--- src/rtl/vram_pkg.sv ---
// vram_pkg: shared constants and types for the VRAM write controller.
// Region map, register indices and the controller FSM state enum.
package vram_pkg;

  localparam logic [12:0] TILE_BASE   = 13'h0000;
  localparam logic [12:0] ATTR_BASE   = 13'h0800;
  localparam logic [12:0] COLOR_BASE  = 13'h1800;
  localparam logic [12:0] COLOR_LIMIT = 13'h1810;

  localparam logic [3:0] REG_PTR_LO = 4'd0;
  localparam logic [3:0] REG_PTR_HI = 4'd1;
  localparam logic [3:0] REG_DATA   = 4'd2;
  localparam logic [3:0] REG_INCR   = 4'd3;
  localparam logic [3:0] REG_CNT_LO = 4'd4;
  localparam logic [3:0] REG_CNT_HI = 4'd5;
  localparam logic [3:0] REG_FILL   = 4'd6;
  localparam logic [3:0] REG_CTRL   = 4'd7;

  typedef enum logic [1:0] {
    IDLE,
    FILL_WAIT,
    FILL
  } state_t;

endpackage

--- src/rtl/vram_write_controller_if.sv ---
// vram_write_controller_if: CPU register write bus (strobe, index, data).
// master drives reg_we/reg_addr/reg_wdata; slave (the controller) samples them.
interface vram_write_controller_if;
  logic       reg_we;
  logic [3:0] reg_addr;
  logic [7:0] reg_wdata;

  modport master (
    output reg_we,
    output reg_addr,
    output reg_wdata
  );

  modport slave (
    input reg_we,
    input reg_addr,
    input reg_wdata
  );
endinterface

--- src/rtl/vram_write_controller_write_fifo.sv ---
// write_fifo: synchronous posted-write FIFO with full/empty flags.
// Ports: clk, rst (sync active-low), push/wdata, pop/rdata (show-ahead), full, empty.
module write_fifo #(
  parameter int FIFO_DEPTH = 4,
  parameter int WIDTH      = 21
) (
  input  logic             clk,
  input  logic             rst,
  input  logic             push,
  input  logic             pop,
  input  logic [WIDTH-1:0] wdata,
  output logic [WIDTH-1:0] rdata,
  output logic             full,
  output logic             empty
);

  localparam int PW = $clog2(FIFO_DEPTH);
  localparam int CW = PW + 1;

  logic [WIDTH-1:0] mem [FIFO_DEPTH];
  logic [PW-1:0]    rd_ptr;
  logic [PW-1:0]    wr_ptr;
  logic [CW-1:0]    count;
  logic             do_push;
  logic             do_pop;

  assign empty   = (count == '0);
  assign full    = (count == CW'(FIFO_DEPTH));
  assign do_pop  = pop && !empty;
  // A full FIFO still accepts a push when it pops in the same cycle.
  assign do_push = push && (!full || do_pop);
  assign rdata   = mem[rd_ptr];

  always_ff @(posedge clk) begin
    if (!rst) begin
      rd_ptr <= '0;
      wr_ptr <= '0;
      count  <= '0;
    end else begin
      if (do_push) wr_ptr <= wr_ptr + PW'(1);
      if (do_pop)  rd_ptr <= rd_ptr + PW'(1);
      case ({do_push, do_pop})
        2'b10:   count <= count + CW'(1);
        2'b01:   count <= count - CW'(1);
        default: count <= count;
      endcase
    end
  end

  always_ff @(posedge clk) begin
    if (do_push) mem[wr_ptr] <= wdata;
  end

endmodule

--- src/rtl/vram_write_controller.sv ---
// vram_write_controller: pointer/FIFO/fill sequencer for tile, attribute, colour RAM.
// Ports: CLK100MHz, rst (sync active-low), bus (register writes), three write ports, busy, err.
module vram_write_controller
  import vram_pkg::*;
#(
  parameter int FIFO_DEPTH = 4,
  parameter int ADDR_WIDTH = 13
) (
  input  logic                     CLK100MHz,
  input  logic                     rst,
  vram_write_controller_if.slave   bus,
  output logic                     tile_memory_write_enable,
  output logic [10:0]              tile_memory_write_addr,
  output logic [7:0]               tile_memory_write_data,
  output logic                     attribute_memory_write_enable,
  output logic [11:0]              attribute_memory_write_addr,
  output logic [7:0]               attribute_memory_write_data,
  output logic                     color_memory_write_enable,
  output logic [3:0]               color_memory_write_addr,
  output logic [7:0]               color_memory_write_data,
  output logic                     busy,
  output logic                     err
);

  localparam int EW = ADDR_WIDTH + 8;

  state_t                state;
  state_t                state_nx;
  logic [ADDR_WIDTH-1:0] ptr;
  logic [7:0]            incr;
  logic [15:0]           cnt;
  logic [7:0]            fill_byte;

  logic                  we;
  logic [3:0]            idx;
  logic [7:0]            wd_in;
  logic                  in_idle;
  logic                  reg_hit;
  logic                  push;
  logic                  push_ok;
  logic                  pop;
  logic                  fill_go;
  logic                  full;
  logic                  empty;
  logic [EW-1:0]         head;
  logic                  wv;
  logic [ADDR_WIDTH-1:0] wa;
  logic [7:0]            wd;
  logic                  t_hit;
  logic                  a_hit;
  logic                  c_hit;
  logic                  bad;
  logic [11:0]           attr_off;
  logic                  err_set;

  assign we    = bus.reg_we;
  assign idx   = bus.reg_addr;
  assign wd_in = bus.reg_wdata;
  assign busy  = !empty || (state != IDLE);

  write_fifo #(
    .FIFO_DEPTH (FIFO_DEPTH),
    .WIDTH      (EW)
  ) u_fifo (
    .clk   (CLK100MHz),
    .rst   (rst),
    .push  (push_ok),
    .pop   (pop),
    .wdata ({ptr, wd_in}),
    .rdata (head),
    .full  (full),
    .empty (empty)
  );

  always_comb begin
    state_nx = state;
    in_idle  = (state == IDLE);
    reg_hit  = we && (idx <= REG_FILL);
    pop      = !empty && (state != FILL);
    push     = we && (idx == REG_DATA) && in_idle;
    push_ok  = push && (!full || pop);
    fill_go  = we && (idx == REG_FILL) && in_idle && (cnt != '0);

    unique case (1'b1)
      (state == IDLE):      if (fill_go) state_nx = empty ? FILL : FILL_WAIT;
      (state == FILL_WAIT): if (empty) state_nx = FILL;
      (state == FILL):      if (cnt == 16'd1) state_nx = IDLE;
      default:              state_nx = IDLE;
    endcase

    wv = 1'b0;
    wa = '0;
    wd = '0;
    if (state == FILL) begin
      wv = 1'b1;
      wa = ptr;
      wd = fill_byte;
    end else if (pop) begin
      wv = 1'b1;
      wa = head[EW-1:8];
      wd = head[7:0];
    end

    t_hit    = wv && (wa < ATTR_BASE);
    a_hit    = wv && (wa >= ATTR_BASE) && (wa < COLOR_BASE);
    c_hit    = wv && (wa >= COLOR_BASE) && (wa < COLOR_LIMIT);
    bad      = wv && (wa >= COLOR_LIMIT);
    attr_off = 12'(wa - ATTR_BASE);
    // Busy-time register writes and FIFO overflow drops also flag err.
    err_set  = bad || (reg_hit && !in_idle) || (push && !push_ok);
  end

  always_ff @(posedge CLK100MHz) begin
    if (!rst) begin
      state     <= IDLE;
      ptr       <= '0;
      incr      <= 8'd1;
      cnt       <= '0;
      fill_byte <= '0;
      err       <= 1'b0;
    end else begin
      state <= state_nx;
      if (in_idle && we) begin
        case (idx)
          REG_PTR_LO: ptr[7:0] <= wd_in;
          REG_PTR_HI: ptr[ADDR_WIDTH-1:8] <= wd_in[ADDR_WIDTH-9:0];
          REG_DATA:   if (push_ok) ptr <= ptr + ADDR_WIDTH'(incr);
          REG_INCR:   incr <= wd_in;
          REG_CNT_LO: cnt[7:0] <= wd_in;
          REG_CNT_HI: cnt[15:8] <= wd_in;
          REG_FILL:   if (fill_go) fill_byte <= wd_in;
          default:    ;
        endcase
      end
      if (state == FILL) begin
        ptr <= ptr + ADDR_WIDTH'(incr);
        cnt <= cnt - 16'd1;
      end
      if (err_set) err <= 1'b1;
      else if (we && (idx == REG_CTRL)) err <= 1'b0;
    end
  end

  always_ff @(posedge CLK100MHz) begin
    if (!rst) begin
      tile_memory_write_enable      <= 1'b0;
      tile_memory_write_addr        <= '0;
      tile_memory_write_data        <= '0;
      attribute_memory_write_enable <= 1'b0;
      attribute_memory_write_addr   <= '0;
      attribute_memory_write_data   <= '0;
      color_memory_write_enable     <= 1'b0;
      color_memory_write_addr       <= '0;
      color_memory_write_data       <= '0;
    end else begin
      tile_memory_write_enable      <= t_hit;
      attribute_memory_write_enable <= a_hit;
      color_memory_write_enable     <= c_hit;
      if (t_hit) begin
        tile_memory_write_addr <= wa[10:0];
        tile_memory_write_data <= wd;
      end
      if (a_hit) begin
        attribute_memory_write_addr <= attr_off;
        attribute_memory_write_data <= wd;
      end
      if (c_hit) begin
        color_memory_write_addr <= wa[3:0];
        color_memory_write_data <= wd;
      end
    end
  end

endmodule

--- src/flat_wrapper.sv ---
// flat-port wrapper written by rule: the top's interface ports become plain ports
module vram_write_controller_flat import vram_pkg::*;
#(
  parameter int FIFO_DEPTH = 4,
  parameter int ADDR_WIDTH = 13
)
  (CLK100MHz, rst, tile_memory_write_enable, tile_memory_write_addr, tile_memory_write_data, attribute_memory_write_enable, attribute_memory_write_addr, attribute_memory_write_data, color_memory_write_enable, color_memory_write_addr, color_memory_write_data, busy, err, bus_reg_we, bus_reg_addr, bus_reg_wdata);
  vram_write_controller_if bus_i ();
  input  logic CLK100MHz;
  input  logic rst;
  output logic tile_memory_write_enable;
  output logic [10:0] tile_memory_write_addr;
  output logic [7:0] tile_memory_write_data;
  output logic attribute_memory_write_enable;
  output logic [11:0] attribute_memory_write_addr;
  output logic [7:0] attribute_memory_write_data;
  output logic color_memory_write_enable;
  output logic [3:0] color_memory_write_addr;
  output logic [7:0] color_memory_write_data;
  output logic busy;
  output logic err;
  input wire logic [$bits(bus_i.reg_we)-1:0] bus_reg_we;
  input wire logic [$bits(bus_i.reg_addr)-1:0] bus_reg_addr;
  input wire logic [$bits(bus_i.reg_wdata)-1:0] bus_reg_wdata;
  assign bus_i.reg_we = bus_reg_we;
  assign bus_i.reg_addr = bus_reg_addr;
  assign bus_i.reg_wdata = bus_reg_wdata;
  vram_write_controller #(.FIFO_DEPTH(FIFO_DEPTH), .ADDR_WIDTH(ADDR_WIDTH)) u_core (.CLK100MHz(CLK100MHz), .rst(rst), .bus(bus_i), .tile_memory_write_enable(tile_memory_write_enable), .tile_memory_write_addr(tile_memory_write_addr), .tile_memory_write_data(tile_memory_write_data), .attribute_memory_write_enable(attribute_memory_write_enable), .attribute_memory_write_addr(attribute_memory_write_addr), .attribute_memory_write_data(attribute_memory_write_data), .color_memory_write_enable(color_memory_write_enable), .color_memory_write_addr(color_memory_write_addr), .color_memory_write_data(color_memory_write_data), .busy(busy), .err(err));
endmodule
--- config.mk ---
export PLATFORM = ihp-sg13g2
export DESIGN_NAME = vram_write_controller_flat
export DESIGN_NICKNAME = d
export VERILOG_FILES = /design/src/rtl/vram_pkg.sv /design/src/rtl/vram_write_controller_if.sv /design/src/rtl/vram_write_controller_write_fifo.sv /design/src/rtl/vram_write_controller.sv /design/src/flat_wrapper.sv
export SDC_FILE = /design/constraint.sdc
export NUM_CORES = 1
export LEC_CHECK = 0
export BUFFER_PORTS_ARGS = -buffer_cell sg13g2_buf_2
export CAP_MARGIN = 20
export CORE_MARGIN = 25
export CORE_UTILIZATION = 45
export CTS_BUF_LIST = sg13g2_buf_8
export CTS_CLUSTER_SIZE = 8
export DETAILED_ROUTE_END_ITERATION = 10
export GPL_ROUTABILITY_DRIVEN = 0
export SETUP_SLACK_MARGIN = 0.05
export SYNTH_ARGS = -nofsm -noshare
export SYNTH_HDL_FRONTEND = slang
export SYNTH_SLANG_ARGS = --single-unit
--- constraint.sdc ---
create_clock -name CLK100MHz -period 3.78 [get_ports CLK100MHz]
set_clock_uncertainty 0.05 [all_clocks]
set_input_delay 0.567 -clock CLK100MHz [delete_from_list [all_inputs] [get_ports CLK100MHz]]
set_output_delay 0.567 -clock CLK100MHz [all_outputs]
set_load 0.02 [all_outputs]
# Yosys cells after proc, flatten, opt, wreduce, memory -nomap -nowiden
# Memories as Yosys holds them, arrays and structs flattened. A register that Yosys moved wholly into a read port is not among the register bits.
# Cells that the tools add are included.
# W data, S select, Z words.
classes:
  n_addsub: 7
  eq_ne: 18
  order_cmp: 7
  mux: 27
  reduce_logical: 48
op_table:
  columns: ["operator", "n"]
  rows:
  - ["$mux W13", 5]
  - ["$mux W16", 2]
  - ["$mux W8", 4]
  - ["$ge A13 B13 Y1 const B", 2]
  - ["$lt A13 B13 Y1 const B", 2]
  - ["$logic_and A1 B1 Y1", 20]
  - ["$eq A16 B1 Y1 const B", 1]
  - ["$eq A4 B3 Y1 const B", 4]
  - ["$pmux W8 S2", 1]
  - ["$reduce_bool A16 Y1", 1]
  - ["$sub A16 B1 Y16 const B", 1]
  - ["$add A13 B8 Y13", 1]
  - ["$ge A13 B12 Y1 const B", 1]
  - ["$lt A13 B12 Y1 const B", 1]
  - ["$mux W2", 6]
  - ["$reduce_and A3 Y1", 4]
  - ["$reduce_bool A2 Y1", 6]
  - ["$sub A12 B12 Y12 const B", 1]
  - ["$pmux W5 S2", 1]
  - ["$eq A4 B2 Y1 const B", 2]
  - ["$mux W1", 6]
  - ["$ne A2 B2 Y1 const B", 3]
  - ["$pmux W2 S3", 1]
  - ["$pmux W3 S2", 1]
  - ["other kinds (17)", 30]
totals:
  out_inout_bits: 56
  ram_bits: 84
  wordCells: 128
  inputBits: 15
  register_bits: 109
  n_memories: 1
mem_list:
  columns: ["name", "words", "width", "read_ports", "rd_clocked_by_memory_dff", "wr", "line", "source"]
  rows:
  - ["u_core.u_fifo.mem", 4, 21, 1, 1, 1, "vram_write_controller_write_fifo.sv:20", "logic [WIDTH-1:0] mem [FIFO_DEPTH];"]

# Longest topological paths before layout
# Gate-level depths: netlist of the first run.
logic_depth:
  ltp_word: 10
  ltp_mapped: 11

# Modules after synthesis
# From an unflattened synthesis of the first run, not the netlist that was laid out.
hier_totals:
  hier_cells: 961
  hier_area_um2: 18203.3
modules_own_cells:
  columns: ["module", "n_inst", "area_each_um2", "cells_per_inst", "seq_area_each_um2"]
  rows:
  - ["vram_write_controller", 1, 10588.3, 700, 4996.9]
  - ["write_fifo", 1, 7615.0, 261, 4556.0]

# Worst setup path before layout of the first run
# No wires, ideal clock.
synth_path:
  path_type: "input -> register"
  start: "input bus_reg_we"
  end: "memory u_core.u_fifo.mem[1][10]"
  slack_ps: 2009
  t_required_ps: 3612
  path_stages: 9
  t_arrival_ps: 1603
  path_buffers: 3
  cell_sequence: "nor2b_1 nand3b_1 buf_1 nor2_2 nand2_1 or2_1 buf_2 buf_2 mux2_1"
synth_between:
  elab_chain_cells: 6
synth_lines:
  columns: ["element", "line", "source"]
  rows:
  - ["start: declaration", "flat_wrapper.sv:22", "input wire logic [$bits(bus_i.reg_we)-1:0] bus_reg_we;"]
  - ["$logic_and A1 B1 Y1 (2 in series)", "vram_write_controller.sv:80", "push = we && (idx == REG_DATA) && in_idle;"]
  - ["$logic_and A1 B1 Y1", "vram_write_controller.sv:81", "push_ok = push && (!full || pop);"]
  - ["$logic_and A1 B1 Y1", "vram_write_controller_write_fifo.sv:31", "assign do_push = push && (!full || do_pop);"]
  - ["$mux W1", "vram_write_controller_write_fifo.sv:51", "if (do_push) mem[wr_ptr] <= wdata;"]
  - ["$mux W1 (not written as such)", "vram_write_controller_write_fifo.sv:51", null]
  - ["end: declaration", "vram_write_controller_write_fifo.sv:20", null]
# No other way between the ends.

==> results of run 1 <==
state kept, by name, indices dropped and copies added (netlist names), 2 cells and up, named ones only:
name and count:
u_core.cnt 16, u_core.color_memory_write_data 8, u_core.tile_memory_write_data 8, u_core.tile_memory_write_addr 11, u_core.state 2, u_core.attribute_memory_write_data 8, u_core.color_memory_write_addr 4, u_core.u_fifo.wr_ptr 2
u_core.u_fifo.count 3, u_core.ptr 13, u_core.u_fifo.mem 84, u_core.attribute_memory_write_addr 12, u_core.incr 8, u_core.u_fifo.rd_ptr 2, u_core.fill_byte 8
power by group through the flow:
stage               logic, mW  clock network, mW  registers (mW)
floorplan               0.527                  0            3.10
global placement        0.738                  0            3.08
detailed placement      0.747                  0            3.08
CTS                     0.751               1.55            3.06
global route            0.814               1.65            3.07
finish                  0.747               1.54            3.06
synthesized netlist by cell type, types with 2 or more instances:
master / instances / area share
dfrbpq_1: 195 / 0.54
nor2_1: 86 / 0.036
mux2_1: 76 / 0.079
and2_1: 68 / 0.035
buf_1: 61 / 0.025
o21ai_1: 56 / 0.029
nand2_1: 54 / 0.022
nor3_1: 54 / 0.028
a21oi_1: 39 / 0.020
a22oi_1: 29 / 0.018
mux4_1: 21 / 0.046
nand3_1: 18 / 0.0093
inv_1: 17 / 0.0053
buf_2: 16 / 0.0083
nor3_2: 14 / 0.013
nand2b_1: 12 / 0.0062
a221oi_1: 11 / 0.0091
nor2_2: 11 / 0.0068
nor2b_1: 10 / 0.0052
or2_1: 10 / 0.0052
a21o_1: 9 / 0.0065
nand3b_1: 8 / 0.0058
xnor2_1: 6 / 0.0050
buf_8: 5 / 0.0067
xor2_1: 5 / 0.0041
and3_1: 4 / 0.0029
buf_4: 4 / 0.0033
nand4_1: 4 / 0.0025
or3_1: 4 / 0.0029
nor4_1: 3 / 0.0019
or4_1: 3 / 0.0025
a21oi_2: 2 / 0.0017
and4_1: 2 / 0.0017
nand2b_2: 2 / 0.0017
placed cells by master (no fill, tap or decap):
cell and n:
dfrbpq_1 195, tiehi 195, nor2_1 86, buf_1 84, mux2_1 76, buf_2 71, and2_1 68, o21ai_1 56
nand2_1 54, nor3_1 54, buf_8 49, a21oi_1 39, a22oi_1 29, mux4_1 21, inv_1 20, nand3_1 18
nor3_2 14, nand2b_1 12, nor2_2 11, a221oi_1 11, nor2b_1 10, or2_1 10, a21o_1 9, nand3b_1 8
xnor2_1 6, xor2_1 5, or3_1 4, nand4_1 4, and3_1 4, or4_1 3, nor4_1 3, nand2b_2 2
a21oi_2 2, and4_1 2, nor4_2 1
final timing paths:
check | startpoint | end | cells after the start
worst max register to register | flip-flop | u_core.tile_memory_write_addr[7] | 9
worst max-delay path | flip-flop | u_core.tile_memory_write_addr[7] | 9
worst min-delay path | u_core.u_fifo.mem[3][12] | u_core.u_fifo.mem[3][12] | 2
worst min register to register | u_core.u_fifo.mem[3][12] | u_core.u_fifo.mem[3][12] | 2
per-layer routing:
metal	track usage	vias up	part of all wire
Metal1	-	3797	-
Metal2	0.1643	3131	0.50
Metal3	0.1225	76	0.48
Metal4	0	0	0.014
Metal5	0	-	0
stage by stage:
| step | cell area [um2] | util | hold slack, ns | setup slack, ns | cells |
|---|---|---|---|---|---|
| after floorplan | 18970 | - | 0.2122 | 2.009 | 1115 |
| after global placement | 19460 | 0.5130 | 0.2217 | 1.266 | 1184 |
| after detailed placement | 19460 | 0.5130 | 0.2291 | 1.193 | 1184 |
| after CTS | 20630 | 0.5439 | 0.2369 | 1.246 | 1236 |
| after global routing | 20630 | 0.5439 | 0.2540 | 1.026 | 1236 |
| final | 20630 | 0.5439 | 0.2345 | 1.231 | 1236 |
area by class of cell:
type | instances | area, um2 | area share
sequential | 195 | 9553 | 0.4630
multi-input combinational | 622 | 7147 | 0.3464
tie | 195 | 1415 | 0.06859
timing repair buffer | 155 | 1254 | 0.06076
clock buffer | 49 | 1156 | 0.05601
inverter | 17 | 92.53 | 0.004485
clock inverter | 3 | 16.33 | 0.0007914
logic make-up (layout without fill, tap and decap cells):
family,after synthesis,count (layout),synth area share
AO/OA/AOI/OAI,146,146,0.08424
XOR/XNOR,11,11,0.009091
flip-flops,195,195,0.5439
multiplexers,97,97,0.1241
AND/OR/NAND/NOR,368,368,0.1895
other,1,195,0.0004132
buffers and inverters,103,224,0.04876
critical path, delay by kind of cell, from the launching register on:
family                 cells  cell delay [ns]
DFF                        1             0.32
and+or+nand+nor            4             0.79
AOI/OAI and AO/OA          1             0.15
muxes                      1             0.31
buffers and inverters      3             0.79
==> results.py, run 1 <==
metrics = {
    "clocking": {
        "ctsRootBufferMaster": "buf_8",
        "cts_tree": "built",
        "path_clk_slew_ns": 0.03,
        "cts_resized": 0,
        "clock_sinks": 195,
        "clkLatencyLatePin_ns": 0.32,
        "htreeDepth": 5,
        "clockBufferDepth": 3,
        "cts_buffers": 49,
        "postCtsSetupBuffers": 0,
        "cts.hold.buffers_added": 0,
    },
    "power_and_ir_drop": {
        "power_frac_seq": 0.572,
        "pwr-share-clk": 0.288,
        "combPwrFrac": 0.140,
        "power_density_mw_per_mm2": 258.8,
        "power_mw": 5.340,
        "p_leak_nw": 1183,
        "p_switching_mw": 1.020,
        "intPower_mw": 4.318,
        "p_sw_frac": 0.1911,
        "ir_drop_uv": 4235,
    },
    "flow_run": {
        "maxCapViolations": 0,
    },
    "placement": {
        "io_buffers": 70,
        "dpl.hpwl_um": 25070,
    },
    "sta": {
        "slew_viol_final": 0,
        "fin_setup_tns_ns": 0,
        "fmax_mhz": 392.2,
        "setup_violations": 0,
        "drv_fanout": 1,
        "period_minus_slack_ns": 2.549,
        "worst_pin_slew_ns": 0.6768,
        "max-slew-margin-rel": 0.7301,
        "finalHoldViolations": 0,
        "rsz0062_at_grt": "false",
        "timing.final.crit_share": 0.6744,
    },
    "global_route": {
        "overflow": 0,
        "grt_max_degree": 17,
        "grt_usage": 0.07072,
        "grt_pass1_vias": 7425,
        "antenna_found_initial": 0,
        "grt_pass1_wl_um": 50750,
    },
    "yosys": {
        "ys_warn_count": 1,
        "syn_area_mm2": 0.01756,
        "synthFlopType": "dfrbpq_1",
        "syn-instance-count": 921,
        "avgSynthCellArea_um2": 19.07,
        "ys_types": 36,
        "synth_seq_area_share": 0.5439,
        "ys_ff_latch": 195,
    },
    "min_path": {
        "hold_path_class": "flip-flop to flip-flop",
    },
    "final_layout": {
        "nFillCells": 2077,
        "layout-drive-gt1-share": 0.1214,
        "syn_to_final_growth_pct": 17.48,
        "finalNetCount": 1250,
        "n_antenna_cell": 0,
    },
    "routing": {
        "num_vias": 7004,
        "first_iter_violations": 294,
        "drc": 0,
        "ant_nets": 0,
        "viasPerCell": 5.667,
        "drt-total-wl_um": 32600,
        "metal2Wirelength_um": 16430,
        "drt-wirelength-per-cell_um": 26.37,
        "metal3WireLength_um": 15730,
        "first_pass_iters": 4,
        "routed-wl-metal4_um": 447,
    },
    "outcome": {
        "status": "complete, but fails checks",
        "violations": "max-fanout violations",
    },
    "critical_path": {
        "path_max_fanout": 8,
        "crit_required_ns": 3.91,
        "r2r_slack_ns": 1.23,
        "crit_type": "flip-flop to flip-flop",
        "max_stage_delay_ns": 0.59,
        "start_kind": "flip-flop",
        "arrival_ns": 2.68,
        "cp-end-kind": "flip-flop",
        "cp_common_cell": "buf_1",
        "path_cells": "buf_1 > mux4_1 > nand2_1 > o21ai_1 > nor3_1 > buf_1 > buf_1 > nor2_1 > nor3_1",
        "cp_slowest_cell": "nor3_1",
    },
    "floorplanning": {
        "die_area_mm2": 0.06129,
        "num_rows": 51,
        "die_y_um": 247.6,
        "die_width_um": 247.6,
        "start_util": 0.4629,
        "coreArea_mm2": 0.03794,
        "ios": 71,
        "nWellTaps": 0,
    },
}
Power figures use the tool's default switching activity.
==> run 2: changes to the inputs <==
--- a/config.mk
+++ b/config.mk
@@ -5,6 +5,7 @@
 export SDC_FILE = /design/constraint.sdc
 export NUM_CORES = 1
 export LEC_CHECK = 0
+export ABC_AREA = 1
 export BUFFER_PORTS_ARGS = -buffer_cell sg13g2_buf_2
 export CAP_MARGIN = 20
 export CORE_MARGIN = 25
@@ -13,6 +14,7 @@
 export CTS_CLUSTER_SIZE = 8
 export DETAILED_ROUTE_END_ITERATION = 10
 export GPL_ROUTABILITY_DRIVEN = 0
+export PLACE_DENSITY = 0.67
 export SETUP_SLACK_MARGIN = 0.05
 export SYNTH_ARGS = -nofsm -noshare
 export SYNTH_HDL_FRONTEND = slang
==> constraint.sdc (replaced) <==
create_clock -name CLK100MHz -period 2.3 [get_ports CLK100MHz]
set_clock_uncertainty 0.05 [all_clocks]
set_input_delay 0.345 -clock CLK100MHz [delete_from_list [all_inputs] [get_ports CLK100MHz]]
set_output_delay 0.345 -clock CLK100MHz [all_outputs]
set_load 0.02 [all_outputs]
==> results.py, run 2 <==
metrics = {
    "sta": {
        "fin_ws_ns": 0.4077,
        "setup_violations": 0,
        "hold_slack_ns": 0.2196,
        "fmax_mhz": 528.5,
        "timing.final.crit_share": 0.8227,
        "rsz0062_at_grt": "false",
        "drv_fanout": 1,
        "max-slew-margin-rel": 0.8046,
        "finalHoldViolations": 0,
        "worst_pin_slew_ns": 0.4900,
        "fin_setup_tns_ns": 0,
        "slew_viol_final": 0,
        "period_minus_slack_ns": 1.892,
    },
    "clocking": {
        "cts.hold.buffers_added": 0,
        "path_clk_slew_ns": 0.03,
        "cts_tree": "built",
        "htreeDepth": 5,
        "clkLatencyLatePin_ns": 0.31,
        "cts_resized": 0,
        "clock_sinks": 195,
        "cts_buffers": 49,
        "ctsRootBufferMaster": "buf_8",
        "postCtsSetupBuffers": 0,
        "clockBufferDepth": 3,
    },
    "final_layout": {
        "reg_top3": "u_core.u_fifo.mem (84), u_core.cnt (16), u_core.ptr (13)",
        "layout_commonest_cell": "o21ai_1",
        "ff_latch_area_mm2": 0.009553,
        "finalNetCount": 1488,
        "n_antenna_cell": 0,
        "layout-drive-gt1-share": 0.09837,
        "final_cell_mix": "o21ai_1 (235), dfrbpq_1 (195), tiehi (195)",
        "largest_register_ffs": 84,
        "multi_input_comb_area_mm2": 0.006174,
        "regMostFlops": "u_core.u_fifo.mem",
        "syn_to_final_growth_pct": 19.46,
        "nFillCells": 2158,
        "layout.cells.non_filler": 1474,
    },
    "floorplanning": {
        "die_y_um": 245.9,
        "die_area_mm2": 0.06047,
        "nWellTaps": 0,
        "die_width_um": 245.9,
        "start_util": 0.4586,
        "num_rows": 51,
        "coreArea_mm2": 0.03766,
        "ios": 71,
    },
    "yosys": {
        "avgSynthCellArea_um2": 15.35,
        "yosysMostFrequentCell": "o21ai_1",
        "synth_top_cell_area_share": 0.5531,
        "synth_compound_area_frac": 0.2242,
        "ys_warn_count": 1,
        "synth_common_cells": "o21ai_1 (235), dfrbpq_1 (195), inv_1 (161), a21oi_1 (159), nand2_1 (144)",
        "synthSimpleGateAreaFrac": 0.1241,
        "synth_seq_area_share": 0.5531,
        "synthXorXnorAreaFrac": 0.009245,
        "synthFlopType": "dfrbpq_1",
        "syn_area_mm2": 0.01727,
        "ys_ff_latch": 195,
        "synth_comb_area_leader": "compound AO/OA/AOI/OAI gates",
        "synth_area_leader_cell": "dfrbpq_1",
        "ys_types": 32,
        "muxShareOfSynthArea": 0,
        "ys_top_cells_by_area": "dfrbpq_1 (55%), o21ai_1 (12%), a21oi_1 (8.4%)",
        "syn-instance-count": 1125,
    },
    "global_route": {
        "grt_pass1_wl_um": 56010,
        "grt_usage": 0.07854,
        "busiest_layer": "Metal2",
        "grt_pass1_vias": 8305,
        "overflow": 0,
        "grt_max_degree": 17,
        "grt_util_metal4": 0,
        "antenna_found_initial": 0,
        "use_metal2": 0.1914,
        "grtUsagemetal3": 0.1289,
    },
    "routing": {
        "drt-wirelength-per-cell_um": 24.54,
        "ant_nets": 0,
        "viasPerCell": 5.704,
        "first_pass_iters": 4,
        "first_iter_violations": 562,
        "drt-total-wl_um": 36180,
        "num_vias": 8408,
        "drc": 0,
    },
    "critical_path": {
        "path_max_fanout": 8,
        "crit_type": "flip-flop to flip-flop",
        "crit_required_ns": 2.42,
        "start_kind": "flip-flop",
        "arrival_ns": 2.01,
        "cp-end-kind": "flip-flop",
    },
    "power_and_ir_drop": {
        "p_leak_nw": 1148,
        "power_density_mw_per_mm2": 452.6,
        "ir_drop_uv": 8152,
        "power_mw": 9.338,
    },
    "min_path": {
        "hold_path_class": "flip-flop to flip-flop",
    },
    "outcome": {
        "status": "complete, but fails checks",
        "violations": "max-fanout violations",
    },
    "placement": {
        "dp.cells": 1422,
        "pre_cts_ws_ns": 0.3945,
        "io_buffers": 70,
        "dpl.hpwl_um": 28110,
    },
    "flow_run": {
        "maxCapViolations": 0,
    },
}
==> run 2: cell count changes in the layout (fill, tap and decap cells not counted), moves of 43 or more <==
cell / change
nand2_1: +90
nor2_1: -52
nor3_1: -43
o21ai_1: +179
inv_1: +144
a21oi_1: +120
mux2_1: -76
and2_1: -64
==> run 2: cell families (layout without fill, tap and decap cells) <==
logic type	after synthesis	count (layout)
AO/OA/AOI/OAI	418	418
AND/OR/NAND/NOR	265	265
buffers and inverters	235	390
flip-flops	195	195
XOR/XNOR	11	11
other	1	195
==> run 2: path summary, 6_finish.rpt <==
path | start | endpoint | slack, ns | depth (start not counted)
worst min-delay path | u_core.u_fifo.count[2] | u_core.u_fifo.count[2] | 0.22 | 2
worst min register to register | u_core.u_fifo.count[2] | u_core.u_fifo.count[2] | 0.22 | 2
worst max register to register | flip-flop | u_core.color_memory_write_data[3] | 0.41 | 12
worst max-delay path | flip-flop | u_core.color_memory_write_data[3] | 0.41 | 12
==> run 2: area by class of cell <==
cell class / instances / share of cell area
multi-input cells: 694 / 0.2993
flip-flops and latches: 195 / 0.4630
repair buffers: 170 / 0.06684
clock inverters: 3 / 0.0007915
clock buffers: 49 / 0.05602
inverters: 168 / 0.04547
tie cells: 195 / 0.06860
==> run 2: routing by layer <==
layer | share of wire | wire (um) | vias to the layer above
Metal1 | - | - | 4384
Metal2 | 0.51 | 18630 | 3834
Metal3 | 0.45 | 16430 | 190
Metal4 | 0.031 | 1123 | 0
Metal5 | 0 | 0 | -
==> run 2: power by group <==
part           switching [mW]  internal, mW  total, mW
sequential              0.127          5.10       5.22
combinational            1.09         0.481       1.57
clock                   0.973          1.57       2.54
total                    2.19          7.14       9.34
==> run 2: worst max-delay path: stages (launching register included) <==
cell	delay (ns)
dfrbpq_1	0.29
buf_1	0.22
buf_1	0.20
a21oi_1	0.11
o21ai_1	0.06
nand3_1	0.11
o21ai_1	0.12
nor3_1	0.08
and2_1	0.12
nand2_2	0.08
buf_1	0.16
o21ai_1	0.08
a21oi_1	0.09
==> run 2: per-stage QoR <==
| stage | utilization | area (um2) |
|---|---|---|
| after detailed placement | 0.5167 | 19460 |
| after global routing | 0.5478 | 20630 |
| final | 0.5478 | 20630 |
| after CTS | 0.5478 | 20630 |
| after floorplan | - | 18680 |
| after global placement | 0.5167 | 19460 |
==> run 3: changes to the inputs <==
==> constraint.sdc (replaced) <==
create_clock -name CLK100MHz -period 1.55 [get_ports CLK100MHz]
set_clock_uncertainty 0.05 [all_clocks]
set_input_delay 0.2325 -clock CLK100MHz [delete_from_list [all_inputs] [get_ports CLK100MHz]]
set_output_delay 0.2325 -clock CLK100MHz [all_outputs]
set_load 0.02 [all_outputs]
==> results.py, run 3 (same netlist as run 2, synthesis figures left out) <==
metrics = {
    "power_and_ir_drop": {
        "p_leak_nw": 1069,
        "pwr-share-clk": 0.259,
        "combPwrFrac": 0.207,
        "p_sw_frac": 0.2322,
        "p_switching_mw": 3.369,
        "ir_drop_uv": 25460,
        "intPower_mw": 11.14,
        "power_frac_seq": 0.534,
        "power_density_mw_per_mm2": 651.6,
    },
    "floorplanning": {
        "die_width_um": 245.9,
        "nWellTaps": 0,
        "num_rows": 51,
        "ios": 71,
        "start_util": 0.4586,
        "coreArea_mm2": 0.03766,
        "die_y_um": 245.9,
        "die_area_mm2": 0.06047,
    },
    "routing": {
        "ant_nets": 0,
        "first_pass_iters": 4,
        "metal3WireLength_um": 16670,
        "first_iter_violations": 478,
        "drt-wirelength-per-cell_um": 23.38,
        "routed-wl-metal4_um": 1554,
        "drc": 0,
        "drt-total-wl_um": 37310,
        "metal2Wirelength_um": 19080,
        "num_vias": 8729,
        "viasPerCell": 5.469,
    },
    "final_layout": {
        "reg_top3": "u_core.u_fifo.mem (84), u_core.cnt (16), u_core.ptr (13)",
        "layout-drive-gt1-share": 0.1617,
        "n_antenna_cell": 0,
        "nFillCells": 2094,
        "largest_register_ffs": 84,
        "regMostFlops": "u_core.u_fifo.mem",
        "final_cell_mix": "o21ai_1 (235), tiehi (195), dfrbpq_1 (184)",
        "finalNetCount": 1610,
        "layout.cells.non_filler": 1596,
        "syn_to_final_growth_pct": 28.93,
        "layout_commonest_cell": "o21ai_1",
    },
    "critical_path": {
        "start_kind": "flip-flop",
        "r2r_slack_ns": -0.01,
        "crit_required_ns": 1.68,
        "arrival_ns": 1.69,
        "crit_type": "flip-flop to flip-flop",
        "cp-end-kind": "flip-flop",
        "path_max_fanout": 4,
    },
    "placement": {
        "dpl.hpwl_um": 28860,
        "io_buffers": 70,
        "dp.cells": 1505,
    },
    "clocking": {
        "htreeDepth": 5,
        "clock_sinks": 195,
        "clkLatencyLatePin_ns": 0.31,
        "clockBufferDepth": 3,
        "cts.hold.buffers_added": 0,
        "ctsRootBufferMaster": "buf_8",
        "cts_buffers": 49,
        "cts_tree": "built",
        "path_clk_slew_ns": 0.03,
    },
    "sta": {
        "hold_slack_ns": 0.09241,
        "period_minus_slack_ns": 1.563,
        "finalHoldViolations": 0,
        "rsz0062_at_grt": "true",
        "worst_pin_slew_ns": 0.4162,
        "setup_violations": 2,
        "max-slew-margin-rel": 0.8340,
        "drv_fanout": 1,
        "fmax_mhz": 639.7,
        "fin_setup_tns_ns": -0.01873,
        "slew_viol_final": 0,
        "fin_ws_ns": -0.01317,
        "timing.final.crit_share": 1.008,
    },
    "global_route": {
        "overflow": 0,
        "grt_usage": 0.08001,
        "grt_max_degree": 17,
        "antenna_found_initial": 0,
        "grt_pass1_vias": 8635,
        "grt_pass1_wl_um": 56890,
    },
    "outcome": {
        "status": "complete, but fails checks",
        "violations": "max-fanout violations, negative setup slack",
    },
    "flow_run": {
        "maxCapViolations": 0,
    },
    "min_path": {
        "hold_path_class": "input pin to flip-flop",
    },
}
run 3: changes by cell type in the layout (fill, tap and decap cells not counted), sizes merged:
cell  before  now
buf      219  341
run 3: metrics by stage:
step	util	worst slack (ns)	power, mW	area (um2)
6_report	0.5913	-0.01317	14.51	22270
5_1_grt	0.5913	-0.1447	15.11	22270
4_1_cts	0.5809	0.03416	14.42	21880
3_5_place_dp	0.5432	-0.04568	10.56	20460
3_3_place_gp	0.5432	-0.009452	10.51	20460
2_1_floorplan	-	0.07768	9.274	18680
run 3: worst max-delay path, stage by stage, from the launching register on:
cell      delay, ns
dfrbpq_2       0.19
nand2_2        0.06
o21ai_1        0.15
nand2_1        0.09
nand2_2        0.05
nand2_2        0.07
nand2_2        0.04
nand3_1        0.12
nand2_2        0.07
nand2_2        0.07
a21oi_2        0.16
nand2_2        0.10
nand2_2        0.04
nand3_1        0.08
a21oi_1        0.09
run 3: power by group through the flow:
stage,Sequential [mW],Clock (mW),Combinational (mW)
2_1_floorplan,7.97,0,1.31
3_3_place_gp,7.79,0,2.72
3_5_place_dp,7.81,0,2.75
4_1_cts,7.75,3.80,2.87
5_1_grt,7.79,4.01,3.30
6_report,7.75,3.76,3.00
run 3: what timing repair did:
item,CTS,global route
gates resized for setup,19,63
pin swaps,9,35
setup buffers,20,24
endpoints found under the setup margin,35,89
endpoints found under the hold margin,0,0
gates cloned,0,0
run 3: cell type report:
class                           instances  area, um2  share of cell area
Clock buffer                           49       1156             0.05190
Multi-Input combinational cell        694       6289              0.2824
Timing Repair Buffer                  292       2863              0.1286
Tie cell                              195       1415             0.06355
Inverter                              168      956.2             0.04294
Sequential cell                       195       9573              0.4299
Clock inverter                          3      16.33           0.0007333
run 3: path summary, 6_finish.rpt:
path / from / to / depth (start not counted)
max: u_core.ptr[0] / u_core.ptr[11] / 14
min reg2reg: u_core.u_fifo.count[2] / u_core.u_fifo.count[2] / 2
min: rst / u_core.u_fifo.count[0] / 3
max reg2reg: u_core.ptr[0] / u_core.ptr[11] / 14
run 3: metal layers:
layer	global-route usage	part of all wire
Metal2	0.1958	0.51
Metal3	0.1298	0.45
Metal4	0.001128	0.042
Metal5	0	0
